## src/rtl/kfirkb_pkg.sv

```systemverilog
// Shared definitions for the IR keyboard link: frame geometry, decoder states
// and the sampling points derived from the bit period.
package kfirkb_pkg;

    localparam int FRAME_BITS = 10;
    localparam int DATA_BITS  = 8;

    typedef enum logic [1:0] {
        IDLE,
        START,
        DATA,
        STOP
    } state_e;

    // Takes "period minus one" so the parameter can be passed straight through.
    function automatic logic [16:0] bit_period(input logic [15:0] last);
        return {1'b0, last} + 17'd1;
    endfunction

    function automatic logic [15:0] quarter_phase(input logic [15:0] last);
        return 16'(bit_period(last) >> 2);
    endfunction

    function automatic logic [15:0] half_phase(input logic [15:0] last);
        return 16'(bit_period(last) >> 1);
    endfunction

    function automatic logic [15:0] three_quarter_phase(input logic [15:0] last);
        return half_phase(last) + quarter_phase(last);
    endfunction

endpackage

```

## src/rtl/kfirkb_ir_sync.sv

```systemverilog
// Synchronizer chain for the raw IR pin with rise/fall detection on the
// synchronized level.
module kfirkb_ir_sync #(
    parameter int sync_stages = 2
) (
    input  logic clock,
    input  logic reset_n,
    input  logic ir_i,
    output logic level_o,
    output logic fall_o,
    output logic rise_o
);

    logic [sync_stages-1:0] chain_q;
    logic [sync_stages:0]   arm_q;
    logic                   prev_q;

    // Edges stay masked until the chain and prev_q hold real pin samples, so a
    // line that is already low when reset releases does not look like a start.
    always_ff @(posedge clock or negedge reset_n) begin
        if (!reset_n) begin
            chain_q <= '1;
            arm_q   <= '0;
            prev_q  <= 1'b1;
        end else begin
            chain_q <= {chain_q[sync_stages-2:0], ir_i};
            arm_q   <= {arm_q[sync_stages-1:0], 1'b1};
            prev_q  <= chain_q[sync_stages-1];
        end
    end

    assign level_o = chain_q[sync_stages-1];
    assign fall_o  = arm_q[sync_stages] & prev_q & ~level_o;
    assign rise_o  = arm_q[sync_stages] & ~prev_q & level_o;

endmodule

```

## src/rtl/kfirkb_ir_decoder.sv

```systemverilog
// Manchester IR frame receiver: recovers 8-bit keycodes and presents them with
// the irq / clear_keycode handshake of the PS/2 keyboard core.
module kfirkb_ir_decoder
    import kfirkb_pkg::*;
#(
    parameter logic [15:0] bit_phase_cycle = 16'd22000 - 16'd1,
    parameter int          sync_stages     = 2
) (
    input  logic       clock,
    input  logic       reset_n,
    input  logic       ir_signal,
    input  logic       clear_keycode,
    output logic       irq,
    output logic [7:0] keycode,
    output logic       frame_error,
    output logic       overrun
);

    localparam logic [15:0] PHASE_Q  = quarter_phase(bit_phase_cycle);
    localparam logic [15:0] PHASE_H  = half_phase(bit_phase_cycle);
    localparam logic [15:0] PHASE_T3 = three_quarter_phase(bit_phase_cycle);

    logic lineLevel;
    logic lineFall;
    logic lineRise;

    kfirkb_ir_sync #(
        .sync_stages(sync_stages)
    ) u_sync (
        .clock   (clock),
        .reset_n (reset_n),
        .ir_i    (ir_signal),
        .level_o (lineLevel),
        .fall_o  (lineFall),
        .rise_o  (lineRise)
    );

    state_e                 state_q, state_d;
    logic [15:0]            phase_q, phase_d;
    logic [3:0]             bit_q, bit_d;
    logic [DATA_BITS-1:0]   shift_q, shift_d;
    logic                   a_q, a_d;
    logic [DATA_BITS-1:0]   key_q, key_d;
    logic                   irq_q, irq_d;
    logic                   ferr_q, ferr_d;
    logic                   ovr_q, ovr_d;
    logic                   deliver;
    logic                   inWindow;
    logic [2:0]             dataIdx;

    assign inWindow = (phase_q > PHASE_Q) && (phase_q < PHASE_T3);
    assign dataIdx  = 3'(bit_q - 4'd1);

    always_ff @(posedge clock or negedge reset_n) begin
        if (!reset_n) begin
            state_q <= IDLE;
            phase_q <= '0;
            bit_q   <= '0;
            shift_q <= '0;
            a_q     <= 1'b0;
            key_q   <= '0;
            irq_q   <= 1'b0;
            ferr_q  <= 1'b0;
            ovr_q   <= 1'b0;
        end else begin
            state_q <= state_d;
            phase_q <= phase_d;
            bit_q   <= bit_d;
            shift_q <= shift_d;
            a_q     <= a_d;
            key_q   <= key_d;
            irq_q   <= irq_d;
            ferr_q  <= ferr_d;
            ovr_q   <= ovr_d;
        end
    end

    always_comb begin
        state_d = state_q;
        phase_d = phase_q;
        bit_d   = bit_q;
        shift_d = shift_q;
        a_d     = a_q;
        key_d   = key_q;
        irq_d   = irq_q;
        ferr_d  = 1'b0;
        ovr_d   = 1'b0;
        deliver = 1'b0;

        if (state_q == IDLE) begin
            if (lineFall) begin
                state_d = START;
                phase_d = '0;
                bit_d   = '0;
            end
        end else begin
            phase_d = (phase_q == bit_phase_cycle) ? '0 : phase_q + 16'd1;
            // The mid-bit transition re-anchors the phase, absorbing clock mismatch.
            if ((lineFall || lineRise) && inWindow) begin
                phase_d = PHASE_H;
            end
            if (phase_q == PHASE_Q) begin
                a_d = lineLevel;
            end

            unique case (state_q)
                START: begin
                    if (phase_q == PHASE_Q && lineLevel) begin
                        state_d = IDLE;
                        phase_d = '0;
                    end else if (phase_q == PHASE_T3 && (!lineLevel || a_q == lineLevel)) begin
                        ferr_d  = 1'b1;
                        state_d = IDLE;
                        phase_d = '0;
                    end else if (phase_q == bit_phase_cycle) begin
                        state_d = DATA;
                        bit_d   = bit_q + 4'd1;
                    end
                end
                DATA: begin
                    if (phase_q == PHASE_T3) begin
                        if (a_q == lineLevel) begin
                            ferr_d  = 1'b1;
                            state_d = IDLE;
                            phase_d = '0;
                        end else begin
                            shift_d[dataIdx] = lineLevel;
                        end
                    end else if (phase_q == bit_phase_cycle) begin
                        bit_d = bit_q + 4'd1;
                        if (bit_q == 4'(FRAME_BITS - 2)) begin
                            state_d = STOP;
                        end
                    end
                end
                STOP: begin
                    if (phase_q == PHASE_T3) begin
                        state_d = IDLE;
                        phase_d = '0;
                        if (a_q || !lineLevel) begin
                            ferr_d = 1'b1;
                        end else begin
                            deliver = 1'b1;
                        end
                    end
                end
                default: begin
                    state_d = IDLE;
                    phase_d = '0;
                end
            endcase
        end

        // An acknowledge in the delivery cycle frees the slot for the new frame.
        if (deliver) begin
            if (!irq_q || clear_keycode) begin
                key_d = shift_q;
                irq_d = 1'b1;
            end else begin
                ovr_d = 1'b1;
            end
        end else if (clear_keycode) begin
            irq_d = 1'b0;
        end
    end

    assign irq         = irq_q;
    assign keycode     = key_q;
    assign frame_error = ferr_q;
    assign overrun     = ovr_q;

endmodule

```

## config.mk

```make
export PLATFORM = asap7
export DESIGN_NAME = kfirkb_ir_decoder
export DESIGN_NICKNAME = d
export VERILOG_FILES = /design/src/rtl/kfirkb_pkg.sv /design/src/rtl/kfirkb_ir_sync.sv /design/src/rtl/kfirkb_ir_decoder.sv
export SDC_FILE = /design/constraint.sdc
export NUM_CORES = 1
export LEC_CHECK = 0
export BUFFER_PORTS_ARGS = -buffer_cell BUFx2_ASAP7_75t_R
export CORE_UTILIZATION = 66
export CORNER = TC
export DETAILED_ROUTE_END_ITERATION = 16
export MAX_ROUTING_LAYER = M5
export PLACE_DENSITY = 0.87
export SYNTH_ARGS = -nofsm -noshare
export SYNTH_HDL_FRONTEND = slang
export SYNTH_SLANG_ARGS = --single-unit
```

## constraint.sdc

```tcl
# times in ps, capacitances in fF
create_clock -name clock -period 740 [get_ports clock]
set_input_delay 37 -clock clock [delete_from_list [all_inputs] [get_ports clock]]
set_output_delay 37 -clock clock [all_outputs]
set_load 3 [all_outputs]
```

Yosys cells after proc, flatten, opt, wreduce, memory -nomap -nowiden
Index checks and enable logic that the tools add are counted.
- register bits after elaboration: 48
- bits of input ports: 4
- output and inout bits: 11
- word-level logic and storage cells: 113
- $add $sub $neg: 3
- order comparisons: 4
- eq/ne operators: 18
- multiplexer cells: 48
- bitwise logic cells: 8
- reductions and logical operators: 20
- operators with widths (kind ; count):
    $mux W16 ; 9
    $pmux W16 S3 ; 1
    $eq A16 B15 Y1 const B ; 2
    $mux W4 ; 6
    $mux W2 ; 10
    $mux W1 ; 17
    $add A16 B1 Y16 const B ; 1
    $eq A16 B13 Y1 const B ; 1
    $gt A16 B13 Y1 const B ; 1
    $lt A16 B15 Y1 const B ; 1
    $ne A3 B3 Y1 const B ; 4
    $ne A4 B4 Y1 const B ; 3
    $bwmux W8 ; 1
    $pmux W4 S2 ; 1
    $pmux W2 S3 ; 1
    $reduce_and A2 Y1 ; 3
    $reduce_and A6 Y1 ; 1
    $logic_and A1 B1 Y1 ; 5
    $ne A5 B5 Y1 const B ; 1
    $reduce_and A5 Y1 ; 1
    $add A4 B1 Y4 const B ; 1
    $and A1 B1 Y1 ; 4
    $eq A2 B2 Y1 const B ; 2
    $eq A4 B4 Y1 const B ; 1
    16 further kinds ; 23

Longest topological paths before layout
Gate-level depths: netlist of the first run.
- depth in word-level cells: 10
- depth in mapped cells: 8
- gate-level depth less buffers: 6

By module
From an unflattened synthesis of the first run, not the netlist that was laid out.
- cells, all modules: 344
- area, all modules: 45.635 µm²
- modules (own cells, without submodules) (module ; times used ; cells each ; area each (µm²) ; seq. area each (µm²)):
    kfirkb_ir_decoder ; 1 ; 329 ; 42.690 ; 15.921
    kfirkb_ir_sync ; 1 ; 15 ; 2.945 ; 2.274

Least setup slack after synthesis of the first run
Ideal clock, no wire load.
- path type: reg-to-reg
- start: register phase_q[1]
- end: register phase_q[14]
- setup time: 8.5 ps
- arrival: 351.3 ps
- data required time: 731.5 ps
- slack: 380.3 ps
- cell stages (with the launch flop): 8
- buffers on the path: 1
- period minus slack after synthesis: 359.7 ps
- path through: DFFASRHQNx1 OR4x2 OR2x2 OR5x1 OA211x2 BUFx6f OA211x2 AO21x2
- longest elaborated chain between the ends: 8
- elaborated cells on any way between the ends: 19
- those cells by class: add/sub: 1; order compare: 2; eq/ne: 3; mux: 9; reduce/logical: 4
- ends and longest elaborated chain (element ; RTL line ; text):
    start, declared ; kfirkb_ir_decoder.sv:39 ; logic [15:0] phase_q, phase_d;
    start signal, assigned ; kfirkb_ir_decoder.sv:67 ; phase_q <= phase_d;
    $gt A16 B13 Y1 or $lt A16 B15 Y1 (tied branches) ; kfirkb_ir_decoder.sv:51 ; assign inWindow = (phase_q > PHASE_Q) && (phase_q < PHASE_T3);
    $logic_and A1 B1 Y1 ; kfirkb_ir_decoder.sv:51 ;
    $logic_and A1 B1 Y1 ; kfirkb_ir_decoder.sv:99 ; if ((lineFall || lineRise) && inWindow) begin
    $mux W16 ; kfirkb_ir_decoder.sv:99 ;
    $mux W16, on equally long branches ; kfirkb_ir_decoder.sv:122, kfirkb_ir_decoder.sv:111 ;
    $mux W16, on equally long branches ; kfirkb_ir_decoder.sv:121, kfirkb_ir_decoder.sv:108 ;
    $pmux W16 S3 (*) ; kfirkb_ir_decoder.sv:106 ; unique case (state_q)
    $mux W16 (*) ; kfirkb_ir_decoder.sv:90 ; if (state_q == IDLE) begin
Mark *: on every way between the ends. The rest lies on a longest branch, timed or not.
A chain may end at the register's enable or synchronous reset.

Final worst setup path of the first run
- start: register phase_q[2]
- end: register phase_q[8]
Same word-level chain as after synthesis.

==> metrics.md, run 1 <==
| Metric | Value |
|---|---|
| Status | finished clean |
| Final setup violation count | 0 |
| IO Count | 15 |
| Post-synthesis sequential area ratio | 42.1% |
| Clock share of power | 18.9% |
| Flop-to-flop setup slack | 346 ps |
| # Post-CTS Setup Buffers | 0 |
| Ant diodes | 0 |
| XOR/XNOR share of the synthesized area | 0.742% |
| Yosys cell types | 34 |
| Resize count post-CTS | 0 |
| Relative slew slack | 35.7% |
| Multi-input logic area | 21.7 µm² |
| Routed M3 length | 358 µm |
| Switching pwr | 0.0858 mW |
| Final Critical Period | 394 ps |
| Internal cell power | 0.112 mW |
| Worst r2r src | phase_q[2] |
| CTS sink cnt | 48 |
| PD cells | 4160 nW/µm² |
| First-pass GRT wire length | 1240 µm |
| Post-DR vias/cell | 7.03 |
| Reg power frac | 41.2% |
| Die area | 102 µm² |
| Largest net degree at the start of global routing | 49 |
| Post-synthesis adder-cell area fraction | 0% |
| Most common cell after layout, fill and taps aside | TIEHIx1 |
| Core area | 63.0 µm² |
| Synthesized flop and latch total | 48 |
| Critical Path RT | 795 ps |
| Final Cycle Share | 53.2% |
| Net Sw Frac | 43.4% |
| Die width | 10.1 µm |
| IO buf count | 14 |
| Initial DRT Pass Iterations | 4 |
| CTS Buf Count | 5 |
| Total track usage | 12.2% |
| CP Class | reg -> reg |
| Detailed Route WL | 734 µm |
| Startpoint types | flip-flop |
| Critical path origin | phase_q[2] |
| Sequential cell area | 18.2 µm² |
| WL M4 | 98 µm |
| Peak supply drop | 1.18 mV |
| Final max-slew violation count | 0 |
| WP data arrival | 449 ps |
| Htree depth | 2 |
| CTS tree | done |
| Critical Path Fanout Max | 11 |
| Simple logic cell fraction of the synthesized area | 27.2% |
| Grt ovf | 0 |
| Routed Antenna Nets | 0 |
| Hold Buf Count CTS | 2 |
| Cells after Synth | 322 |
| Compound-Gate Fraction of Synth Area | 22.3% |
| P_leak | 35.8 nW |
| Placer Congestion | 0.674 |
| Synthesis-to-finish area growth | 9.95% |
| Initial Utilization | 68.6% |
| Final HPWL DP | 545 µm |
| Vias | 3064 |
| Largest family of logic cells by synthesized area | simple AND/OR/NAND/NOR gates |
| Syn. warnings | 1 |
| Final Hold Fails | 0 |
| Clk slew on worst S/H paths | 43 ps |
| Sum Neg Setup Slack | 0 ps |
| Max-cap viol count | 0 |
| Comb power frac | 39.9% |
| Share of cells above drive strength 1 | 24.1% |
| Unrepaired setup endpoints after global routing | no |
| Site row count | 29 |
| FF-to-FF End | phase_q[8] |
| Clk root buf | BUFx2 |
| DIE HEIGHT | 10.1 µm |
| Remaining DRCs | 0 |
| Clock buffer depth | 2 |
| Clock Skew | 6.28 ps |
| Starting DRT DRC Count | 63 |
| NumNets Final | 381 |
| Filler cell count | 332 |
| R2R depth | 6 |
| Routed M2 length | 267 µm |
| Drt wl/cell | 1.68 µm |
| Commonest non-fill, non-tap cells in the layout | TIEHIx1 (49), DFFASRHQNx1 (48), INVx1 (44), AND2x2 (27) |
| CP endpoint kind | flip-flop |
| Avg Inst Size Synth | 0.134 µm² |
| Power Total | 0.197 mW |
| Maximum clock rate | 2.54 GHz |
| Min-delay worst type | in -> reg |
| Synthesized area | 43.2 µm² |
| Worst-Skew Late Latency | 57 ps |
| Worst Tran Pin Value | 206 ps |
| Vias in the first global route | 2765 |
| Critical path destination | phase_q[8] |
[worst max-delay path, stage by stage (launching register included)]
cell	delay (ps)
DFFASRHQNx1	97
OR4x2	68
OR2x2	29
OR5x1	62
OA211x2	62
OA211x2	44
AO21x2	26
[area by class of cell]
cell class / instances / share of cell area [%]
Inverter: 44 / 4.05
Tie cell: 49 / 4.51
Tap cell: 58 / 3.56
Sequential cell: 48 / 38.3
Timing Repair Buffer: 16 / 2.46
Clock buffer: 7 / 1.29
Clock inverter: 1 / 0.184
Multi-Input combinational cell: 213 / 45.6
[cell families (layout without fill, tap and decap cells)]
family          count (synthesis)  in the layout
compound gates                 84             84
xor+xnor                        2              2
buf+inv                        60             68
flops                          48             48
other cells                     1             49
simple gates                  127            127
[metrics by stage]
| step | worst slack, ps | area (µm²) | util [%] | hold slack (ps) | instances |
|---|---|---|---|---|---|
| CTS | 352 | 47.5 | 75.4 | 2.07 | 436 |
| floorplan | 380 | 45.3 | - | 10.3 | 370 |
| global placement | 362 | 46.7 | 74.1 | 42.5 | 426 |
| finish | 346 | 47.5 | 75.4 | 3.43 | 436 |
| detailed placement | 357 | 46.7 | 74.1 | 42.9 | 426 |
| global route | 342 | 47.5 | 75.4 | 0.995 | 436 |
[flip-flops by register name, summed over array words and instances (netlist names), 2 cells and up]
signal / flops
phase_q: 16
keycode: 8
shift_q: 8
bit_q: 4
u_sync.arm_q: 3
state_q: 2
u_sync.chain_q: 2
[metal layers]
layer	track usage (%)	vias up	part of all wire, %
M1	-	1176	-
M2	23.2	1653	36
M3	18.4	222	49
M4	2.51	13	13
M5	1.78	0	1.4
M6	-	0	0
M7	-	-	0
[synthesized netlist by cell type, drive strengths merged]
library cell  instances  share of area (%)
OR3                  22                4.5
AOI211                1               0.40
AND4                  6                1.4
AO221                 2               0.67
AO32                  4                1.1
OAI22                 1               0.34
AND2                 27                5.5
NOR3                  1               0.37
NOR2                 10                2.0
BUF                  16                3.1
AO22                  5                1.5
OA31                  2                1.0
DFFASRHQN            48                 42
OAI21                17                4.6
AND5                  3               0.81
OR2                  11                2.2
AND3                 10                2.0
OR5                   6                1.6
TIEHI                 1               0.10
OA21                 14                3.3
AO31                  1               0.54
NAND2                18                3.6
OA211                 5                1.3
INV                  44                4.5
AO21                 21                4.4
XOR2                  2               0.74
OR4                  13                3.1
AOI22                 1               0.34
AOI21                 9                2.4
OA22                  1               0.34
[how the worst min path moves through the flow]
stage                   from                end  slack [ps]  depth (start not counted)
2_1_floorplan        reset_n  u_sync.chain_q[0]          10                          0
3_3_place_gp       ir_signal  u_sync.chain_q[0]          42                          1
3_5_place_dp       ir_signal  u_sync.chain_q[0]          43                          1
4_1_cts        clear_keycode                irq           2                          3
5_1_grt        clear_keycode                irq           1                          3
6_report       clear_keycode                irq           3                          3
[power groups by stage]
stage	clock (mW)	sequential (mW)	combinational [mW]
after floorplan	0	0.0740	0.0839
after global placement	0	0.0831	0.0765
after detailed placement	0	0.0833	0.0775
after CTS	0.0376	0.0812	0.0778
after global routing	0.0395	0.0824	0.0825
final	0.0373	0.0814	0.0787
No activity file was read; power rests on OpenSTA's default activity.
==> inputs of run 2 (changes only) <==
--- a/config.mk
+++ b/config.mk
@@ -6,11 +6,11 @@
 export NUM_CORES = 1
 export LEC_CHECK = 0
 export BUFFER_PORTS_ARGS = -buffer_cell BUFx2_ASAP7_75t_R
-export CORE_UTILIZATION = 66
+export CORE_UTILIZATION = 61
 export CORNER = TC
 export DETAILED_ROUTE_END_ITERATION = 16
 export MAX_ROUTING_LAYER = M5
-export PLACE_DENSITY = 0.87
+export PLACE_DENSITY = 0.81
 export SYNTH_ARGS = -nofsm -noshare
 export SYNTH_HDL_FRONTEND = slang
 export SYNTH_SLANG_ARGS = --single-unit
==> constraint.sdc (replaced) <==
# times in ps, capacitances in fF
create_clock -name clock -period 410 [get_ports clock]
set_input_delay 20.5 -clock clock [delete_from_list [all_inputs] [get_ports clock]]
set_output_delay 20.5 -clock clock [all_outputs]
set_load 3 [all_outputs]
==> metrics.md, run 2 (same netlist as run 1, synthesis figures left out) <==
| Metric | Value |
|---|---|
| Status | finished clean |
| Core area | 67.8 µm² (+7.6%) |
| Sum Neg Setup Slack | 0 ps (unchanged) |
| Drt wl/cell | 1.76 µm (+4.4%) |
| Die width | 10.4 µm (+3.2%) |
| Unrepaired setup endpoints after global routing | no |
| P_leak | 37.6 nW (+5.0%) |
| WL M4 | 103 µm (+5.1%) |
| Filler cell count | 359 (+8.1%) |
| Final HPWL DP | 584 µm (+7.2%) |
| WP data arrival | 434 ps (-14 ps) |
| Area post-placement | 47.5 µm² (+1.8%) |
| Comb power frac | 43.0% (+3.1 points) |
| Sequential cell area | 18.2 µm² (unchanged) |
| Startpoint types | flip-flop |
| Commonest non-fill, non-tap cells in the layout | TIEHIx1 (49), DFFASRHQNx1 (48), INVx1 (44), AND2x2 (27), BUFx2 (25) |
| DIE HEIGHT | 10.4 µm (+3.2%) |
| Fin cells | 451 (+3.4%) |
| IO Count | 15 (unchanged) |
| Post-DR vias/cell | 7.15 (+1.8%) |
| PD cells | 7560 nW/µm² (+82%) |
| Placer Congestion | 0.660 (-2.1%) |
| CP endpoint kind | flip-flop |
| Clock share of power | 18.7% (-0.2 points) |
| Synthesis-to-finish area growth | 12.6% |
| Detailed Route WL | 793 µm (+8.0%) |
| Final Hold Fails | 0 (unchanged) |
| Clock buffer depth | 2 (unchanged) |
| First-pass GRT wire length | 1300 µm (+4.5%) |
| NumNets Final | 394 (+3.4%) |
| Htree depth | 2 (unchanged) |
| Largest net degree at the start of global routing | 49 (unchanged) |
| CTS tree | done |
| Routed Antenna Nets | 0 (unchanged) |
| Vias | 3226 (+5.3%) |
| Reg power frac | 38.3% (-2.9 points) |
| Critical path origin | phase_q[2] |
| CTS Buf Count | 5 (unchanged) |
| Ant diodes | 0 (unchanged) |
| Clock Skew | 6.41 ps (+0.138 ps) |
| Critical Path RT | 468 ps (-327 ps) |
| IO buf count | 14 (unchanged) |
| Vias in the first global route | 2777 (+0.43%) |
| Switching pwr | 0.162 mW (+89%) |
| Final Cycle Share | 91.8% (+39 points) |
| Internal cell power | 0.206 mW (+85%) |
| Final Critical Period | 377 ps (-17.4 ps) |
| Initial DRT Pass Iterations | 4 (unchanged) |
| Biggest register | phase_q |
| Relative slew slack | 33.8% (-1.8 points) |
| Die area | 108 µm² (+6.5%) |
| Final worst slack | 33.4 ps (-313 ps) |
| Power Total | 0.368 mW (+86%) |
| Max reg flops | 16 (unchanged) |
| Site row count | 30 (+3.4%) |
| Routed M2 length | 291 µm (+9.0%) |
| Net Sw Frac | 43.9% (+0.52 points) |
| Total track usage | 11.8% (-0.39 points) |
| Final setup violation count | 0 (unchanged) |
| Max-cap viol count | 0 (unchanged) |
| Clk root buf | BUFx2 |
| Starting DRT DRC Count | 112 (+78%) |
| Most common cell after layout, fill and taps aside | TIEHIx1 |
| Critical Path Fanout Max | 11 (unchanged) |
| Initial Utilization | 63.7% (-4.9 points) |
| Design area | 48.7 µm² (+2.4%) |
| Grt ovf | 0 (unchanged) |
| Min-delay worst type | in -> reg |
| Post-place setup slack | 43.6 ps (-314 ps) |
| Routed M3 length | 383 µm (+7.0%) |
| CTS sink cnt | 48 (unchanged) |
| CP Class | reg -> reg |
| Peak supply drop | 2.09 mV (+77%) |
| Worst r2r src | phase_q[2] |
| Maximum clock rate | 2.66 GHz (+4.6%) |
| Post-Place Cells | 437 (+2.6%) |
| Remaining DRCs | 0 (unchanged) |
| Share of cells above drive strength 1 | 26.6% (+2.5 points) |
| Worst min-delay path startpoint | ir_signal |
| Clk slew on worst S/H paths | 44 ps (about the same) |
| Worst-Skew Late Latency | 59 ps (about the same) |
| Multi-input logic area | 21.7 µm² (unchanged) |
| Worst Tran Pin Value | 212 ps (+5.89 ps) |
| Final max-slew violation count | 0 (unchanged) |
## run 2: changes by cell type in the layout (fill, tap and decap cells not counted), sizes merged
| cell | previous run | this run |
|---|---|---|
| BUF | 23 | 35 |
| INV | 45 | 46 |
## run 2: critical path: stages, from the launching register on
cell and delay, ps:
DFFASRHQNx1 85, OR4x2 63, OR2x2 29, OR5x1 61, OA211x2 63, OA211x2 46
AO21x2 25
## run 2: final cells by class
type                            instances  area share [%]
Timing Repair Buffer                   29            4.61
Tap cell                               60            3.60
Multi-Input combinational cell        213            44.6
Tie cell                               49            4.41
Sequential cell                        48            37.4
Clock buffer                            6            1.11
Clock inverter                          2           0.360
Inverter                               44            3.96
## run 2: path summary, 6_finish.rpt
kind                                     endpoint  cells past startpoint  slack, ps
worst max-delay path                  phase_q[12]                      6         33
worst min-delay path            u_sync.chain_q[0]                      4          5
worst max register to register        phase_q[12]                      6         33
worst min register to register    u_sync.arm_q[2]                      1         41
max in group asynchronous           u_sync.prev_q                      2        315
min in group asynchronous              shift_q[5]                      2          9
## run 2: what timing repair did
item / CTS / global route
hold buffers: 5 / 1
setup buffers: 0 / 0
endpoints found under the hold margin: 3 / 1
resized for setup: 0 / 0
## run 2: per-layer routing
layer	track usage [%]	share of wire, %
M7	-	0
M6	-	0
M5	1.96	1.9
M4	1.92	13
M3	17.4	48
M2	23.3	37
## run 2: stage by stage
step	util [%]	hold slack, ps
2_1_floorplan	-	-6.17
3_3_place_gp	70.1	26.0
3_5_place_dp	70.1	26.0
4_1_cts	71.7	0.188
5_1_grt	71.8	0.121
6_report	71.8	4.53
## run 2: power groups by stage
stage	registers, mW	clock network, mW	logic, mW
after floorplan	0.134	0	0.151
after global placement	0.144	0	0.153
after global routing	0.142	0.0737	0.165
after CTS	0.140	0.0701	0.156
after detailed placement	0.144	0	0.154
final	0.141	0.0690	0.158
